File: config.mk
export PLATFORM = asap7
export DESIGN_NAME = gbe_rx_mac_ctrl_stat
export DESIGN_NICKNAME = d
export VERILOG_FILES = /design/src/rtl/gbe_rx_pkg.sv /design/src/rtl/gbe_rx_crc32.sv /design/src/rtl/gbe_rx_mac_ctrl_stat.sv
export SDC_FILE = /design/constraint.sdc
export NUM_CORES = 1
export LEC_CHECK = 0
export ABC_CLOCK_PERIOD_IN_PS = 554
export BUFFER_PORTS_ARGS = -buffer_cell BUFx2_ASAP7_75t_R
export CORE_AREA = 2 2 27 27.2
export CORNER = BC
export CTS_CLUSTER_DIAMETER = 10
export DETAILED_ROUTE_END_ITERATION = 16
export DIE_AREA = 0 0 29 29.2
export SETUP_SLACK_MARGIN = 20.0
export SLEW_MARGIN = 20
export SYNTH_ARGS = -nofsm -noshare
export SYNTH_HDL_FRONTEND = slang
export SYNTH_SLANG_ARGS = --single-unit
File: constraint.sdc
# times in ps, capacitances in fF
create_clock -name clk_i -period 554 [get_ports clk_i]
set_clock_uncertainty 20 [all_clocks]
set_input_delay 83.1 -clock clk_i [delete_from_list [all_inputs] [get_ports clk_i]]
set_output_delay 83.1 -clock clk_i [all_outputs]
set_load 2 [all_outputs]
File: src/rtl/gbe_rx_pkg.sv
// Shared types and constants for the GMII receive MAC controller.
// Holds the FSM state encoding, the status flag layout and the CRC-32 constants.
package gbe_rx_pkg;

   typedef enum logic [3:0] {
      ST_IDLE,
      ST_PREAMBLE,
      ST_PRE_DROP,
      ST_SFD,
      ST_DATA,
      ST_DROP,
      ST_CHECK,
      ST_END,
      ST_FULL_DROP,
      ST_IFG
   } rx_state_t;

   localparam int FLAG_OVERFLOW  = 0;
   localparam int FLAG_CRC       = 1;
   localparam int FLAG_TOO_LONG  = 2;
   localparam int FLAG_TOO_SHORT = 3;
   localparam int FLAG_RX_ERR    = 4;
   localparam int FLAG_PREAMBLE  = 5;

   localparam logic [31:0] CRC_POLY    = 32'h04C11DB7;
   localparam logic [31:0] CRC_RESIDUE = 32'hC704DD7B;

   typedef struct packed {
      logic preamble_err;
      logic rx_err;
      logic too_short;
      logic too_long;
      logic crc_err;
      logic overflow;
   } stat_flags_t;

   function automatic logic [31:0] bit_rev32(input logic [31:0] v);
      logic [31:0] r;
      for (int i = 0; i < 32; i++) r[i] = v[31-i];
      return r;
   endfunction

endpackage

File: src/rtl/gbe_rx_crc32.sv
// Byte-wide reflected CRC-32 over the frame bytes, FCS included.
// match is high when the accumulated register equals the good-frame residue.
module gbe_rx_crc32
   import gbe_rx_pkg::*;
(
   input  logic       clk,
   input  logic       rst,
   input  logic       clk_en,
   input  logic       init,
   input  logic       en,
   input  logic [7:0] data,
   output logic       match
);

   localparam logic [31:0] POLY_REFL = bit_rev32(CRC_POLY);

   logic [31:0] crc;

   function automatic logic [31:0] crc_byte(input logic [31:0] c_in, input logic [7:0] d);
      logic [31:0] c;
      c = c_in;
      for (int i = 0; i < 8; i++) begin
         if (c[0] ^ d[i]) c = (c >> 1) ^ POLY_REFL;
         else             c = c >> 1;
      end
      return c;
   endfunction

   always_ff @(posedge clk or posedge rst) begin
      if (rst) begin
         crc <= '1;
      end else if (clk_en) begin
         if (init)    crc <= '1;
         else if (en) crc <= crc_byte(crc, data);
      end
   end

   // The register runs LSB-first; the residue constant is the MSB-first form.
   assign match = (bit_rev32(crc) == CRC_RESIDUE);

endmodule

File: src/rtl/gbe_rx_mac_ctrl_stat.sv
// GMII receive MAC: preamble/SFD check, FIFO write side, CRC check, per-frame status
// and saturating frame counters.
module gbe_rx_mac_ctrl_stat
   import gbe_rx_pkg::*;
#(
   parameter int RX_IFG_SET   = 12,
   parameter int PREAMBLE_MIN = 1,
   parameter int LEN_W        = 16,
   parameter int CNT_W        = 32
) (
   input  logic             clk_i,
   input  logic             rst_i,
   input  logic             clk_en_i,
   input  logic [7:0]       rx_d_i,
   input  logic             rx_dv_i,
   input  logic             rx_err_i,
   input  logic [LEN_W-1:0] cfg_min_len_i,
   input  logic [LEN_W-1:0] cfg_max_len_i,
   output logic [7:0]       fifo_data_o,
   output logic             fifo_data_en_o,
   output logic             fifo_data_end_o,
   output logic             fifo_data_err_o,
   input  logic             fifo_full_i,
   output logic             stat_valid_o,
   output logic [LEN_W-1:0] stat_len_o,
   output logic [5:0]       stat_flags_o,
   input  logic             cnt_clr_i,
   output logic [CNT_W-1:0] cnt_ok_o,
   output logic [CNT_W-1:0] cnt_err_o,
   output logic [CNT_W-1:0] cnt_crc_o
);

   localparam logic [7:0] IFG_LAST = 8'(RX_IFG_SET - 5);
   localparam logic [3:0] PRE_MIN  = 4'(PREAMBLE_MIN);

   rx_state_t        state, state_nxt;
   logic             dv_d1, err_d1, err_d2;
   logic [7:0]       d1, d2;
   logic [3:0]       pre_cnt, pre_cnt_nxt;
   logic [LEN_W-1:0] len_q, len_nxt, len_inc;
   stat_flags_t      flags_q, flags_nxt;
   logic             pre_stat_q, pre_abort;
   logic [7:0]       ifg_cnt;
   logic             crc_match;

   assign len_inc = (&len_q) ? len_q : len_q + 1'b1;

   always_comb begin
      state_nxt   = state;
      pre_cnt_nxt = pre_cnt;
      len_nxt     = len_q;
      flags_nxt   = flags_q;
      pre_abort   = 1'b0;
      case (state)
         ST_IDLE:
            if (dv_d1 && d1 == 8'h55) begin
               state_nxt   = ST_PREAMBLE;
               pre_cnt_nxt = 4'd1;
            end
         ST_PREAMBLE:
            if (!dv_d1)
               pre_abort = 1'b1;
            else if (err_d2 || (d1 != 8'h55 && d1 != 8'hD5) || (d1 == 8'hD5 && pre_cnt < PRE_MIN))
               state_nxt = ST_PRE_DROP;
            else if (d1 == 8'hD5)
               state_nxt = ST_SFD;
            else if (pre_cnt != 4'hF)
               pre_cnt_nxt = pre_cnt + 4'd1;
         ST_PRE_DROP:
            if (!dv_d1) pre_abort = 1'b1;
         ST_SFD: begin
            len_nxt   = '0;
            flags_nxt = '0;
            if (!dv_d1) begin
               state_nxt        = ST_END;
               flags_nxt.rx_err = 1'b1;
            end else if (err_d2) begin
               state_nxt        = ST_DROP;
               flags_nxt.rx_err = 1'b1;
            end else begin
               state_nxt = ST_DATA;
            end
         end
         ST_DATA: begin
            len_nxt = len_inc;
            if (!dv_d1) begin
               state_nxt = ST_CHECK;
            end else if (fifo_full_i) begin
               state_nxt          = ST_END;
               flags_nxt.overflow = 1'b1;
            end else if (err_d2) begin
               state_nxt        = ST_DROP;
               flags_nxt.rx_err = 1'b1;
            end else if (len_inc > cfg_max_len_i) begin
               state_nxt          = ST_DROP;
               flags_nxt.too_long = 1'b1;
            end
         end
         ST_DROP:
            if (!dv_d1) state_nxt = ST_END;
         ST_CHECK: begin
            flags_nxt.crc_err   = !crc_match;
            flags_nxt.too_short = (len_q < cfg_min_len_i);
            state_nxt           = ST_END;
         end
         ST_END:
            state_nxt = flags_q.overflow ? ST_FULL_DROP : ST_IFG;
         ST_FULL_DROP:
            if (!dv_d1) state_nxt = ST_IFG;
         ST_IFG:
            if (ifg_cnt == IFG_LAST) state_nxt = ST_IDLE;
         default:
            state_nxt = ST_IDLE;
      endcase
      // A frame lost before SFD still reports once, with no FIFO traffic.
      if (pre_abort) begin
         state_nxt              = ST_IFG;
         len_nxt                = '0;
         flags_nxt              = '0;
         flags_nxt.preamble_err = 1'b1;
      end
   end

   always_ff @(posedge clk_i or posedge rst_i) begin
      if (rst_i) begin
         state      <= ST_IDLE;
         dv_d1      <= 1'b0;
         d1         <= '0;
         d2         <= '0;
         err_d1     <= 1'b0;
         err_d2     <= 1'b0;
         pre_cnt    <= '0;
         len_q      <= '0;
         flags_q    <= '0;
         pre_stat_q <= 1'b0;
         ifg_cnt    <= '0;
      end else if (clk_en_i) begin
         state      <= state_nxt;
         dv_d1      <= rx_dv_i;
         d1         <= rx_d_i;
         d2         <= d1;
         err_d1     <= rx_err_i;
         err_d2     <= err_d1;
         pre_cnt    <= pre_cnt_nxt;
         len_q      <= len_nxt;
         flags_q    <= flags_nxt;
         pre_stat_q <= pre_abort;
         ifg_cnt    <= (state == ST_IFG) ? ifg_cnt + 8'd1 : 8'd0;
      end
   end

   gbe_rx_crc32 u_crc (
      .clk    (clk_i),
      .rst    (rst_i),
      .clk_en (clk_en_i),
      .init   (state == ST_SFD),
      .en     (state == ST_DATA),
      .data   (d2),
      .match  (crc_match)
   );

   assign fifo_data_o     = d2;
   assign fifo_data_en_o  = (state == ST_DATA);
   assign fifo_data_end_o = (state == ST_END);
   assign fifo_data_err_o = (state == ST_END) && (|flags_q);
   assign stat_valid_o    = (state == ST_END) || pre_stat_q;
   assign stat_len_o      = len_q;

   assign stat_flags_o[FLAG_OVERFLOW]  = flags_q.overflow;
   assign stat_flags_o[FLAG_CRC]       = flags_q.crc_err;
   assign stat_flags_o[FLAG_TOO_LONG]  = flags_q.too_long;
   assign stat_flags_o[FLAG_TOO_SHORT] = flags_q.too_short;
   assign stat_flags_o[FLAG_RX_ERR]    = flags_q.rx_err;
   assign stat_flags_o[FLAG_PREAMBLE]  = flags_q.preamble_err;

   always_ff @(posedge clk_i or posedge rst_i) begin
      if (rst_i) begin
         cnt_ok_o  <= '0;
         cnt_err_o <= '0;
         cnt_crc_o <= '0;
      end else if (clk_en_i) begin
         if (cnt_clr_i) begin
            cnt_ok_o  <= '0;
            cnt_err_o <= '0;
            cnt_crc_o <= '0;
         end else if (stat_valid_o) begin
            if (stat_flags_o == 6'd0) begin
               if (!(&cnt_ok_o)) cnt_ok_o <= cnt_ok_o + 1'b1;
            end else begin
               if (!(&cnt_err_o)) cnt_err_o <= cnt_err_o + 1'b1;
            end
            if (stat_flags_o[FLAG_CRC] && !(&cnt_crc_o)) cnt_crc_o <= cnt_crc_o + 1'b1;
         end
      end
   end

endmodule

==> impl_metrics.env, run 1 <==
export IMPL_fp_coreArea_um2=619.7
export IMPL_slew_headroom_pct=40.76
export IMPL_drt_m2_wl_um=1687
export IMPL_setup_viol=0
export IMPL_hpwl_um=3258
export IMPL_final_cells=1766
export IMPL_die_area_um2=846.8
export IMPL_clock_power_share_pct=24.5
export IMPL_rows=92
export IMPL_grt_pass1_vias=11520
export IMPL_crit_slowest_cell="NOR2x1"
export IMPL_min_path_type="primary input to flip-flop"
export IMPL_period_share_pct=75.84
export IMPL_yosys_top_cells_count="186 x DFFASRHQNx1, 176 x INVx1, 104 x XNOR2x2"
export IMPL_r2r_end="cnt_ok_o[27]"
export IMPL_dpl_cell_count=1734
export IMPL_place_gp_congestion=0.5543
export IMPL_routed_wirelength_um=4323
export IMPL_fin_crit_ps=420.1
export IMPL_ys_seq_area_share_pct=40.80
export IMPL_power_frac_comb_pct=49.6
export IMPL_hold_violations=0
export IMPL_synth_seq_cells=186
export IMPL_ctsResizeCount=0
export IMPL_r2r_cells=10
export IMPL_crit_type="flip-flop to flip-flop"
export IMPL_holdBufCountCts=0
export IMPL_crit_fanout=20
export IMPL_netlist_instances=1236
export IMPL_wl_m3_um=1978
export IMPL_synth_top_area_cell="DFFASRHQNx1"
export IMPL_critPathMostFrequentCell="OR4x1"
export IMPL_r2r_slack_ps=134
export IMPL_synthFlopType="DFFASRHQNx1"
export IMPL_drc=0
export IMPL_tns_ps=0
export IMPL_start_util_pct=27.89
export IMPL_p_sw_share_pct=37.65
export IMPL_arrival_ps=454
export IMPL_cts_buffers=17
export IMPL_wire_per_inst_um=2.448
export IMPL_cp_slowest_stage_delay_ps=54
export IMPL_ir_worst_vdd_v=0.003693
export IMPL_fillCellCount=2846
export IMPL_grt_pass1_wl_um=6518
export IMPL_required_ps=588
export IMPL_synth_top_area_share_pct=40.80
export IMPL_p_sw_uw=886.9
export IMPL_clkTransAtPathRegs_ps=12
export IMPL_placed_area_um2=195.4
export IMPL_maxCapViolCount=0
export IMPL_intPower_mw=1.469
export IMPL_via_per_inst=7.261
export IMPL_avgSynthCellArea_um2=0.1398
export IMPL_portBuffers=176
export IMPL_p_total_mw=2.356
export IMPL_synthesis_area_um2=172.8
export IMPL_path_delay_family="simple AND/OR/NAND/NOR gates"
export IMPL_via_count=12820
export IMPL_clock_latency_ps=66
export IMPL_cp_endpoint="cnt_ok_o[27]"
export IMPL_critPathCaptureType="flip-flop"
export IMPL_chipHeight_um=29.20
export IMPL_fmaxAchievable_mhz=2380
export IMPL_path_depth=10
export IMPL_antennaDiodeCount=0
export IMPL_detail_route_antenna_nets=0
export IMPL_p_per_area_nw_per_um2=11530
export IMPL_netlist_cell_type_count=42
export IMPL_cts_tree="built"
export IMPL_regArea_um2=70.51
export IMPL_cts_root_buf="BUFx8"
export IMPL_async_reset_ff_share_pct=100.0
export IMPL_yosysMostFrequentCell="DFFASRHQNx1"
export IMPL_worst_pin_slew_ps=189.6
export IMPL_num_nets_final=1616
export IMPL_dr_first_iter_drc_count=341
export IMPL_grt_start_max_net_pins=100
export IMPL_synth_area_top_cells="DFFASRHQNx1 41%, XNOR2x2 9.7%, INVx1 4.5%"
export IMPL_grt_setup_unrepaired="false"
export IMPL_cts_htree_levels=4
export IMPL_path_cells="OR4x1, OR5x1, OR4x1, OA211x2, NOR2x1, OR4x1, OR2x2, OR4x1, XNOR2x2, AND2x2"
export IMPL_final_cell_area_um2=204.4
export IMPL_yosysWarnings=1
export IMPL_cp_start_kind="flip-flop"
export IMPL_grt_total_usage_pct=6.063
export IMPL_cts_sinks=186
export IMPL_route_m4_wl_um=509
export IMPL_cellLeakagePower_nw=109.2
export IMPL_multi_input_area_um2=90.18
export IMPL_pin_count=177
export IMPL_first_pass_iters=4
export IMPL_status="finished, final reports clean"
export IMPL_syn_to_final_growth_pct=18.25
export IMPL_cts_buffer_depth=2
export IMPL_drv_slew=0
export IMPL_die_width_um=29
export IMPL_worstReg2RegStart="cnt_ok_o[0]"
export IMPL_setup_worst_path_start="cnt_ok_o[0]"
export IMPL_path_buf_inv=0
export IMPL_post_cts_repair_setup_buffers=0
export IMPL_final_layout_size_suffix_gt1_share_pct=32.55
export IMPL_pwr_share_seq_pct=25.9
export IMPL_overflow=0
## cell usage in the layout, fill, tap and decap left out, types with 19 or more instances in the layout
master and instances:
AOI22x1 26, AND2x2 35, XNOR2x2 104, AOI21x1 21, OAI21x1 52, AO21x1 72, INVx1 175, OA21x2 69
BUFx2 176, OR3x1 64, DFFASRHQNx1 186, TIEHIx1 186, AND3x1 66, NOR2x1 41, OR2x2 42, OR4x1 45
NAND2x1 66, AO32x1 19
## cell type report
cell class                 count  area share [%]
multi-input combinational    819           44.12
sequential                   186           34.50
timing repair buffer         183           6.578
tie                          186           3.981
inverter                     176           3.788
clock buffer                  21           2.939
tap                          184           2.625
clock inverter                11           1.463
## how the worst min path moves through the flow
stage                   from  depth (start not counted)  slack, ps       endpoint
2_1_floorplan    cnt_ok_o[5]                          1         18    cnt_ok_o[5]
3_3_place_gp   cnt_err_o[28]                          1         20  cnt_err_o[28]
3_5_place_dp   cnt_err_o[28]                          1         20  cnt_err_o[28]
4_1_cts            rx_d_i[1]                          2          9          d1[1]
5_1_grt            rx_d_i[4]                          2          9          d1[4]
6_report           rx_d_i[4]                          2         15          d1[4]
## logic make-up (layout without fill, tap and decap cells)
kind of cell	after synthesis	count (layout)	share of synthesized area [%]
fa+ha+maj	13	13	0.9870
buf+inv	230	391	7.002
flops	186	186	40.80
xor+xnor	114	114	10.58
compound gates	300	300	19.62
other cells	1	186	0.02531
simple gates	392	392	20.99
## power by group through the flow
| stage | combinational [mW] | clock, mW | sequential (mW) |
|---|---|---|---|
| final | 1.17 | 0.577 | 0.610 |
| after global routing | 1.21 | 0.605 | 0.618 |
| after CTS | 1.17 | 0.588 | 0.611 |
| after detailed placement | 1.17 | 0 | 0.619 |
| after global placement | 1.17 | 0 | 0.617 |
| after floorplan | 1.08 | 0 | 0.577 |
## through the flow
stage               hold WS (ps)  setup WS [ps]  utilization (%)
finish                     14.98          133.9            32.98
global route               9.094          121.6            32.98
CTS                        8.553          134.6            32.98
detailed placement         20.06          136.3            31.53
global placement           19.80          140.6            31.53
floorplan                  18.34          184.2                -
## metal layers
layer  vias up  share of wire (%)  global-route usage (%)
M1        4687                  -                       -
M6           0                  0                       0
M3         706                 46                   11.14
M2        7323                 39                   14.04
M7           -                  0                       0
M4         103                 12                   2.917
M5           4                3.4                   1.775
## state kept, by name, indices dropped and copies added (netlist names)
name	flops
cnt_crc_o	32
cnt_err_o	32
cnt_ok_o	32
d1	8
dv_d1	1
err_d1	1
err_d2	1
fifo_data_o	8
ifg_cnt	8
pre_cnt	4
pre_stat_q	1
stat_flags_o	6
stat_len_o	16
state	4
u_crc.crc	32
Power figures use the tool's default switching activity.
==> run 2, diff against run 1 <==
--- a/config.mk
+++ b/config.mk
@@ -5,13 +5,14 @@
 export SDC_FILE = /design/constraint.sdc
 export NUM_CORES = 1
 export LEC_CHECK = 0
-export ABC_CLOCK_PERIOD_IN_PS = 554
+export ABC_AREA = 1
+export ABC_CLOCK_PERIOD_IN_PS = 425
 export BUFFER_PORTS_ARGS = -buffer_cell BUFx2_ASAP7_75t_R
-export CORE_AREA = 2 2 27 27.2
+export CORE_AREA = 2 2 28.8 29
 export CORNER = BC
 export CTS_CLUSTER_DIAMETER = 10
 export DETAILED_ROUTE_END_ITERATION = 16
-export DIE_AREA = 0 0 29 29.2
+export DIE_AREA = 0 0 30.8 31
 export SETUP_SLACK_MARGIN = 20.0
 export SLEW_MARGIN = 20
 export SYNTH_ARGS = -nofsm -noshare
==> constraint.sdc (replaced) <==
# times in ps, capacitances in fF
create_clock -name clk_i -period 425 [get_ports clk_i]
set_clock_uncertainty 20 [all_clocks]
set_input_delay 63.75 -clock clk_i [delete_from_list [all_inputs] [get_ports clk_i]]
set_output_delay 63.75 -clock clk_i [all_outputs]
set_load 2 [all_outputs]
==> run 2 against run 1 <==
Against the previous run: first-iteration DRC count is 35% lower; cell area is 15% higher; combinational power is 35% higher; synthesized cell count is 26% higher; register-to-register slack worse by 89 ps; hold slack worse by 8.3 ps; sequential cell count stayed put; sequential power is 18% higher; core utilization is 0.073 points lower; critical path type unchanged; critical endpoint is now cnt_err_o[11]; largest cell class unchanged.
==> impl_metrics.env, run 2 <==
export IMPL_first_pass_iters=4
export IMPL_final_cell_mix="269 x INVx1, 195 x BUFx2, 186 x DFFASRHQNx1, 186 x TIEHIx1, 173 x NAND2x1"
export IMPL_hpwl_um=3807
export IMPL_tns_ps=0
export IMPL_fin_crit_ps=380.4
export IMPL_async_reset_ff_share_pct=100.0
export IMPL_worst_pin_slew_ps=155.5
export IMPL_min_path_type="primary input to flip-flop"
export IMPL_period_share_pct=89.52
export IMPL_grt_use_m4_pct=2.176
export IMPL_detail_route_antenna_nets=0
export IMPL_synthFlopType="DFFASRHQNx1"
export IMPL_dr_first_iter_drc_count=223
export IMPL_whs_ps=6.640
export IMPL_clock_latency_ps=66
export IMPL_crit_fanout=23
export IMPL_grt_start_max_net_pins=61
export IMPL_yosysWarnings=1
export IMPL_maxCapViolCount=0
export IMPL_cts_root_buf="BUFx8"
export IMPL_grt_busiest_layer="M2"
export IMPL_status="finished, final reports clean"
export IMPL_grt_total_usage_pct=6.092
export IMPL_cts_sinks=186
export IMPL_cp_slowest_stage_delay_ps=54
export IMPL_hold_violations=0
export IMPL_setup_viol=0
export IMPL_synth_top_area_cell="DFFASRHQNx1"
export IMPL_path_delay_family="simple AND/OR/NAND/NOR gates"
export IMPL_final_util_pct=32.90
export IMPL_via_per_inst=6.701
export IMPL_die_width_um=30.80
export IMPL_cts_htree_levels=4
export IMPL_ir_worst_vdd_v=0.005780
export IMPL_drc=0
export IMPL_netlist_cell_type_count=40
export IMPL_grt_pass1_vias=13470
export IMPL_antennaDiodeCount=0
export IMPL_yosys_top_cells_count="270 x INVx1, 186 x DFFASRHQNx1, 173 x NAND2x1"
export IMPL_cp_start_kind="flip-flop"
export IMPL_overflow=0
export IMPL_synthesis_area_um2=199.6
export IMPL_final_layout_size_suffix_gt1_share_pct=25.27
export IMPL_avgSynthCellArea_um2=0.1282
export IMPL_arrival_ps=417
export IMPL_cellLeakagePower_nw=126.7
export IMPL_yosysMostFrequentCell="INVx1"
export IMPL_globalRoutem3Util_pct=12.54
export IMPL_rows=99
export IMPL_grt_setup_unrepaired="false"
export IMPL_ctsResizeCount=0
export IMPL_num_nets_final=1973
export IMPL_crit_slowest_cell="DFFASRHQNx1"
export IMPL_clkTransAtPathRegs_ps=13
export IMPL_synth_area_top_cells="DFFASRHQNx1 35%, XOR2x2 8.0%, NAND2x1 7.6%"
export IMPL_die_area_um2=954.8
export IMPL_grt_pass1_wl_um=7500
export IMPL_pin_count=177
export IMPL_required_ps=461
export IMPL_synth_top_area_share_pct=35.33
export IMPL_fillCellCount=3432
export IMPL_regArea_um2=70.51
export IMPL_path_cells="NOR2x1, NAND2x1, OR4x1, NOR2x1, NAND2x1, NOR2x2, AND4x1, NAND3x1, OAI21x1, NAND2x2, BUFx6f, NAND2x1, OAI21x1"
export IMPL_critPathCaptureType="flip-flop"
export IMPL_multi_input_area_um2=112.5
export IMPL_netlist_instances=1556
export IMPL_slew_headroom_pct=51.41
export IMPL_via_count=14650
export IMPL_routed_wirelength_um=4868
export IMPL_p_per_area_nw_per_um2=12830
export IMPL_layout_commonest_cell="INVx1"
export IMPL_fp_coreArea_um2=714.5
export IMPL_fmaxAchievable_mhz=2629
export IMPL_syn_to_final_growth_pct=17.81
export IMPL_critPathMostFrequentCell="NAND2x1"
export IMPL_start_util_pct=27.93
export IMPL_ys_seq_area_share_pct=35.33
export IMPL_cts_buffer_depth=2
export IMPL_portBuffers=176
export IMPL_grtUsagem2_pct=13.30
export IMPL_place_gp_congestion=0.5559
export IMPL_crit_type="flip-flop to flip-flop"
export IMPL_chipHeight_um=31
export IMPL_path_buf_inv=1
export IMPL_synth_seq_cells=186
export IMPL_cts_tree="built"
export IMPL_drv_slew=0
export IMPL_cts_buffers=17
export IMPL_wire_per_inst_um=2.226
-- run 2: changes by cell type in the layout (fill, tap and decap cells not counted), sizes merged, moves of 37 or more --
cell / delta
NOR2: +137
OAI21: +55
XNOR2: -96
XOR2: +91
NAND2: +115
INV: +105
AO21: +37
OR3: -61
OR2: -38
-- run 2: cells by family (layout without fill, tap and decap cells) --
| logic type | count (synthesis) | in the layout | share of synthesized area [%] |
|---|---|---|---|
| and+or+nand+nor | 562 | 562 | 26.98 |
| xor gates and xnor gates | 109 | 109 | 8.767 |
| DFF | 186 | 186 | 35.33 |
| buffers and inverters | 327 | 525 | 8.293 |
| AOI/OAI and AO/OA | 369 | 369 | 20.47 |
| other | 1 | 186 | 0.02192 |
| adders and majority gates | 2 | 2 | 0.1315 |
-- run 2: cell type report --
type	instances	area share, %
clock buffer	17	2.257
timing repair buffer	219	7.088
clock inverter	15	1.141
tap	248	3.076
tie	186	3.460
sequential	186	29.99
multi-input combinational	1042	47.83
inverter	274	5.154
-- run 2: repair_timing --
| item | in CTS | in global routing |
|---|---|---|
| hold endpoints to repair | 24 | 0 |
| setup buffers | 0 | 0 |
| hold buffers | 19 | 0 |
-- run 2: per-layer routing --
layer	routed length (um)	share of wire [%]	vias up
M1	-	-	5569
M2	1871	38	8270
M3	2435	50	690
M4	415	8.5	125
M5	146	3.0	0
M6	0	0	0
M7	0	0	-
-- run 2: power breakdown --
part | switching, mW | internal (mW)
sequential | 0.112 | 0.608
combinational | 0.802 | 0.773
clock | 0.329 | 0.390
-- run 2: final timing paths --
path | from | to | slack, ps | cells after the start
max | cnt_err_o[1] | cnt_err_o[11] | 45 | 13
min | rx_err_i | err_d1 | 7 | 3
max reg2reg | cnt_err_o[1] | cnt_err_o[11] | 45 | 13
min reg2reg | cnt_ok_o[26] | cnt_ok_o[26] | 17 | 1
max in group asynchronous | rst_i | u_crc.crc[3] | 259 | 4
min in group asynchronous | rst_i | cnt_ok_o[10] | 8 | 3
-- run 2: worst register-to-register path, delay by kind of cell (launching register included) --
kind	cells	stage delay [ps]
AO/OA/AOI/OAI	2	40
flip-flops	1	54
buffers and inverters	1	33
AND/OR/NAND/NOR	10	225
-- run 2: metrics by stage --
step	std cells	total power, mW	area, um^2	worst slack (ps)
final	2187	3.016	235.1	44.56
after global routing	2187	3.127	235.1	28.81
after CTS	2187	3.037	235.1	44.90
after detailed placement	2136	2.302	225.7	50.68
after global placement	2136	2.291	225.7	58.39
after floorplan	1741	2.116	207.7	79.21
==> run 3, diff against run 2 <==
--- a/config.mk
+++ b/config.mk
@@ -6,13 +6,14 @@
 export NUM_CORES = 1
 export LEC_CHECK = 0
 export ABC_AREA = 1
-export ABC_CLOCK_PERIOD_IN_PS = 425
+export ABC_CLOCK_PERIOD_IN_PS = 310
 export BUFFER_PORTS_ARGS = -buffer_cell BUFx2_ASAP7_75t_R
 export CORE_AREA = 2 2 28.8 29
 export CORNER = BC
 export CTS_CLUSTER_DIAMETER = 10
 export DETAILED_ROUTE_END_ITERATION = 16
 export DIE_AREA = 0 0 30.8 31
+export PLACE_DENSITY_LB_ADDON = 0.3
 export SETUP_SLACK_MARGIN = 20.0
 export SLEW_MARGIN = 20
 export SYNTH_ARGS = -nofsm -noshare
==> constraint.sdc (replaced) <==
# times in ps, capacitances in fF
create_clock -name clk_i -period 310 [get_ports clk_i]
set_clock_uncertainty 20 [all_clocks]
set_input_delay 46.5 -clock clk_i [delete_from_list [all_inputs] [get_ports clk_i]]
set_output_delay 46.5 -clock clk_i [all_outputs]
set_load 2 [all_outputs]
==> run 3 against run 2 <==
Against the previous run: the run now ends with negative setup slack unresolved; critical path depth increased by 3; final cell count rose by 9.0%; clock-buffer cell count is 2 higher; critical endpoint is now state[1]; die area is the same; routed wire length grew 5.6%; cell area rose by 12%; sequential power is 35% higher; via count rose by 5.1%; first-iteration DRC count shrank 7.6%.
==> impl_metrics.env, run 3 (synthesized netlist as in run 2, its figures left out) <==
export IMPL_status="complete, but fails checks"
export IMPL_failed_checks="negative setup slack"
export IMPL_drt_m2_wl_um=2016
export IMPL_fillCellCount=3456
export IMPL_via_per_inst=6.458
export IMPL_cp_endpoint="state[1]"
export IMPL_antennaDiodeCount=0
export IMPL_cp_start_kind="flip-flop"
export IMPL_cts_buffers=17
export IMPL_grt_start_max_net_pins=38
export IMPL_ir_worst_vdd_v=0.008959
export IMPL_setup_worst_path_start="stat_len_o[3]"
export IMPL_drc=0
export IMPL_cts_sinks=186
export IMPL_cts_root_buf="BUFx8"
export IMPL_cts_htree_levels=4
export IMPL_maxCapViolCount=0
export IMPL_critPathCaptureType="flip-flop"
export IMPL_clkTransAtPathRegs_ps=13
export IMPL_cts_tree="built"
export IMPL_worstReg2RegStart="stat_len_o[3]"
export IMPL_cts_buffer_depth=2
export IMPL_final_layout_size_suffix_gt1_share_pct=36.66
export IMPL_portBuffers=176
export IMPL_whs_path_depth=4
export IMPL_rows=99
export IMPL_setup_viol=4
export IMPL_r2r_slack_ps=-9
export IMPL_hpwl_um=3977
export IMPL_slew_headroom_pct=69.50
export IMPL_die_width_um=30.80
export IMPL_layout_commonest_cell="INVx1"
export IMPL_final_cell_mix="264 x INVx1, 216 x BUFx2, 186 x DFFASRHQNx1, 186 x TIEHIx1"
export IMPL_hold_violations=0
export IMPL_r2r_cells=16
export IMPL_setup_ws_ps=-8.597
export IMPL_wire_per_inst_um=2.156
export IMPL_route_m4_wl_um=397
export IMPL_num_nets_final=2170
export IMPL_syn_to_final_growth_pct=31.67
export IMPL_min_path_type="primary input to flip-flop"
export IMPL_grt_pass1_vias=14220
export IMPL_p_total_mw=4.374
export IMPL_cellLeakagePower_nw=160.8
export IMPL_r2r_end="state[1]"
export IMPL_crit_fanout=4
export IMPL_grt_setup_unrepaired="true"
export IMPL_whs_ps=8.001
export IMPL_pin_count=177
export IMPL_period_share_pct=102.8
export IMPL_required_ps=337
export IMPL_grt_pass1_wl_um=7891
export IMPL_chipHeight_um=31
export IMPL_routed_wirelength_um=5141
export IMPL_grt_total_usage_pct=6.409
export IMPL_detail_route_antenna_nets=0
export IMPL_first_pass_iters=4
export IMPL_place_gp_congestion=0.5777
export IMPL_arrival_ps=345
export IMPL_fp_coreArea_um2=714.5
export IMPL_crit_type="flip-flop to flip-flop"
export IMPL_fmaxAchievable_mhz=3139
export IMPL_drv_slew=0
export IMPL_dr_first_iter_drc_count=206
export IMPL_p_per_area_nw_per_um2=16650
export IMPL_worst_pin_slew_ps=97.60
export IMPL_die_area_um2=954.8
export IMPL_clock_latency_ps=64
export IMPL_fin_crit_ps=318.6
export IMPL_start_util_pct=27.93
export IMPL_via_count=15400
export IMPL_overflow=0
export IMPL_wl_m3_um=2573
## run 3: changes by cell type in the layout (fill, tap and decap cells not counted), sizes merged
cell and delta:
INV -3, BUF +198, NAND2 +1, CKINVDC +1
## run 3: per-stage QoR
stage | TNS (ps) | util [%] | std cells | setup WS (ps) | instance area (um^2)
4_1_cts | -27.13 | 35.92 | 2353 | -9.919 | 256.7
2_1_floorplan | -1392 | - | 1741 | -27.99 | 213.2
3_3_place_gp | -17.01 | 33.52 | 2241 | -3.184 | 239.5
3_5_place_dp | -51.16 | 33.52 | 2241 | -6.930 | 239.5
5_1_grt | -86.73 | 36.77 | 2384 | -20.78 | 262.7
6_report | -28.63 | 36.77 | 2384 | -8.597 | 262.7
## run 3: worst min path at each step
stage	slack, ps	endpoint	startpoint
floorplan	16	cnt_ok_o[12]	cnt_ok_o[12]
global placement	17	cnt_ok_o[26]	cnt_ok_o[26]
detailed placement	17	cnt_ok_o[26]	cnt_ok_o[26]
CTS	2	stat_flags_o[0]	fifo_full_i
global route	5	stat_flags_o[0]	fifo_full_i
finish	8	stat_flags_o[0]	fifo_full_i
## run 3: what timing repair did
item,4_1_cts,5_1_grt
endpoints found under the setup margin,100,77
hold endpoints to repair,49,0
pin swaps,42,61
setup buffers,36,29
gates resized for setup,51,50
hold buffers,38,0
cloned,6,2
## run 3: final cells by class
class / count / area (um^2) / share of cell area (%)
repair buffers: 415 / 36.96 / 14.07
well taps: 248 / 7.232 / 2.752
flip-flops and latches: 186 / 70.51 / 26.84
multi-input cells: 1043 / 119.2 / 45.37
tie cells: 186 / 8.136 / 3.096
inverters: 274 / 12.29 / 4.678
clock inverters: 13 / 2.697 / 1.027
clock buffers: 19 / 5.715 / 2.175
## run 3: power by group
| group | leakage (nW) | switching [mW] | internal [mW] | total [mW] |
|---|---|---|---|---|
| combinational | 134 | 1.18 | 1.20 | 2.38 |
| clock | 6.99 | 0.453 | 0.569 | 1.02 |
| sequential | 19.7 | 0.139 | 0.834 | 0.973 |
## run 3: worst max-delay path, stage by stage, from the launching register on
cell	delay, ps
DFFASRHQNx1	51
BUFx3	19
NOR2x1	9
NAND2x1	12
NOR2x1	18
NAND2x1	19
INVx1	10
OAI21x1	12
XOR2x2	30
NOR2x2	13
NAND2x2	10
NOR2x2	12
NAND2x2	11
OAI21x1	13
AOI21x1	20
NAND2x1	12
NAND2x1	9
## run 3: per-layer routing
metal / GRT usage [%] / vias up / share of wire (%)
M7: 0 / - / 0
M1: - / 5949 / -
M5: 1.738 / 0 / 3.0
M6: 0 / 0 / 0
M4: 2.065 / 124 / 7.7
M3: 13.18 / 665 / 50
M2: 14.21 / 8658 / 39
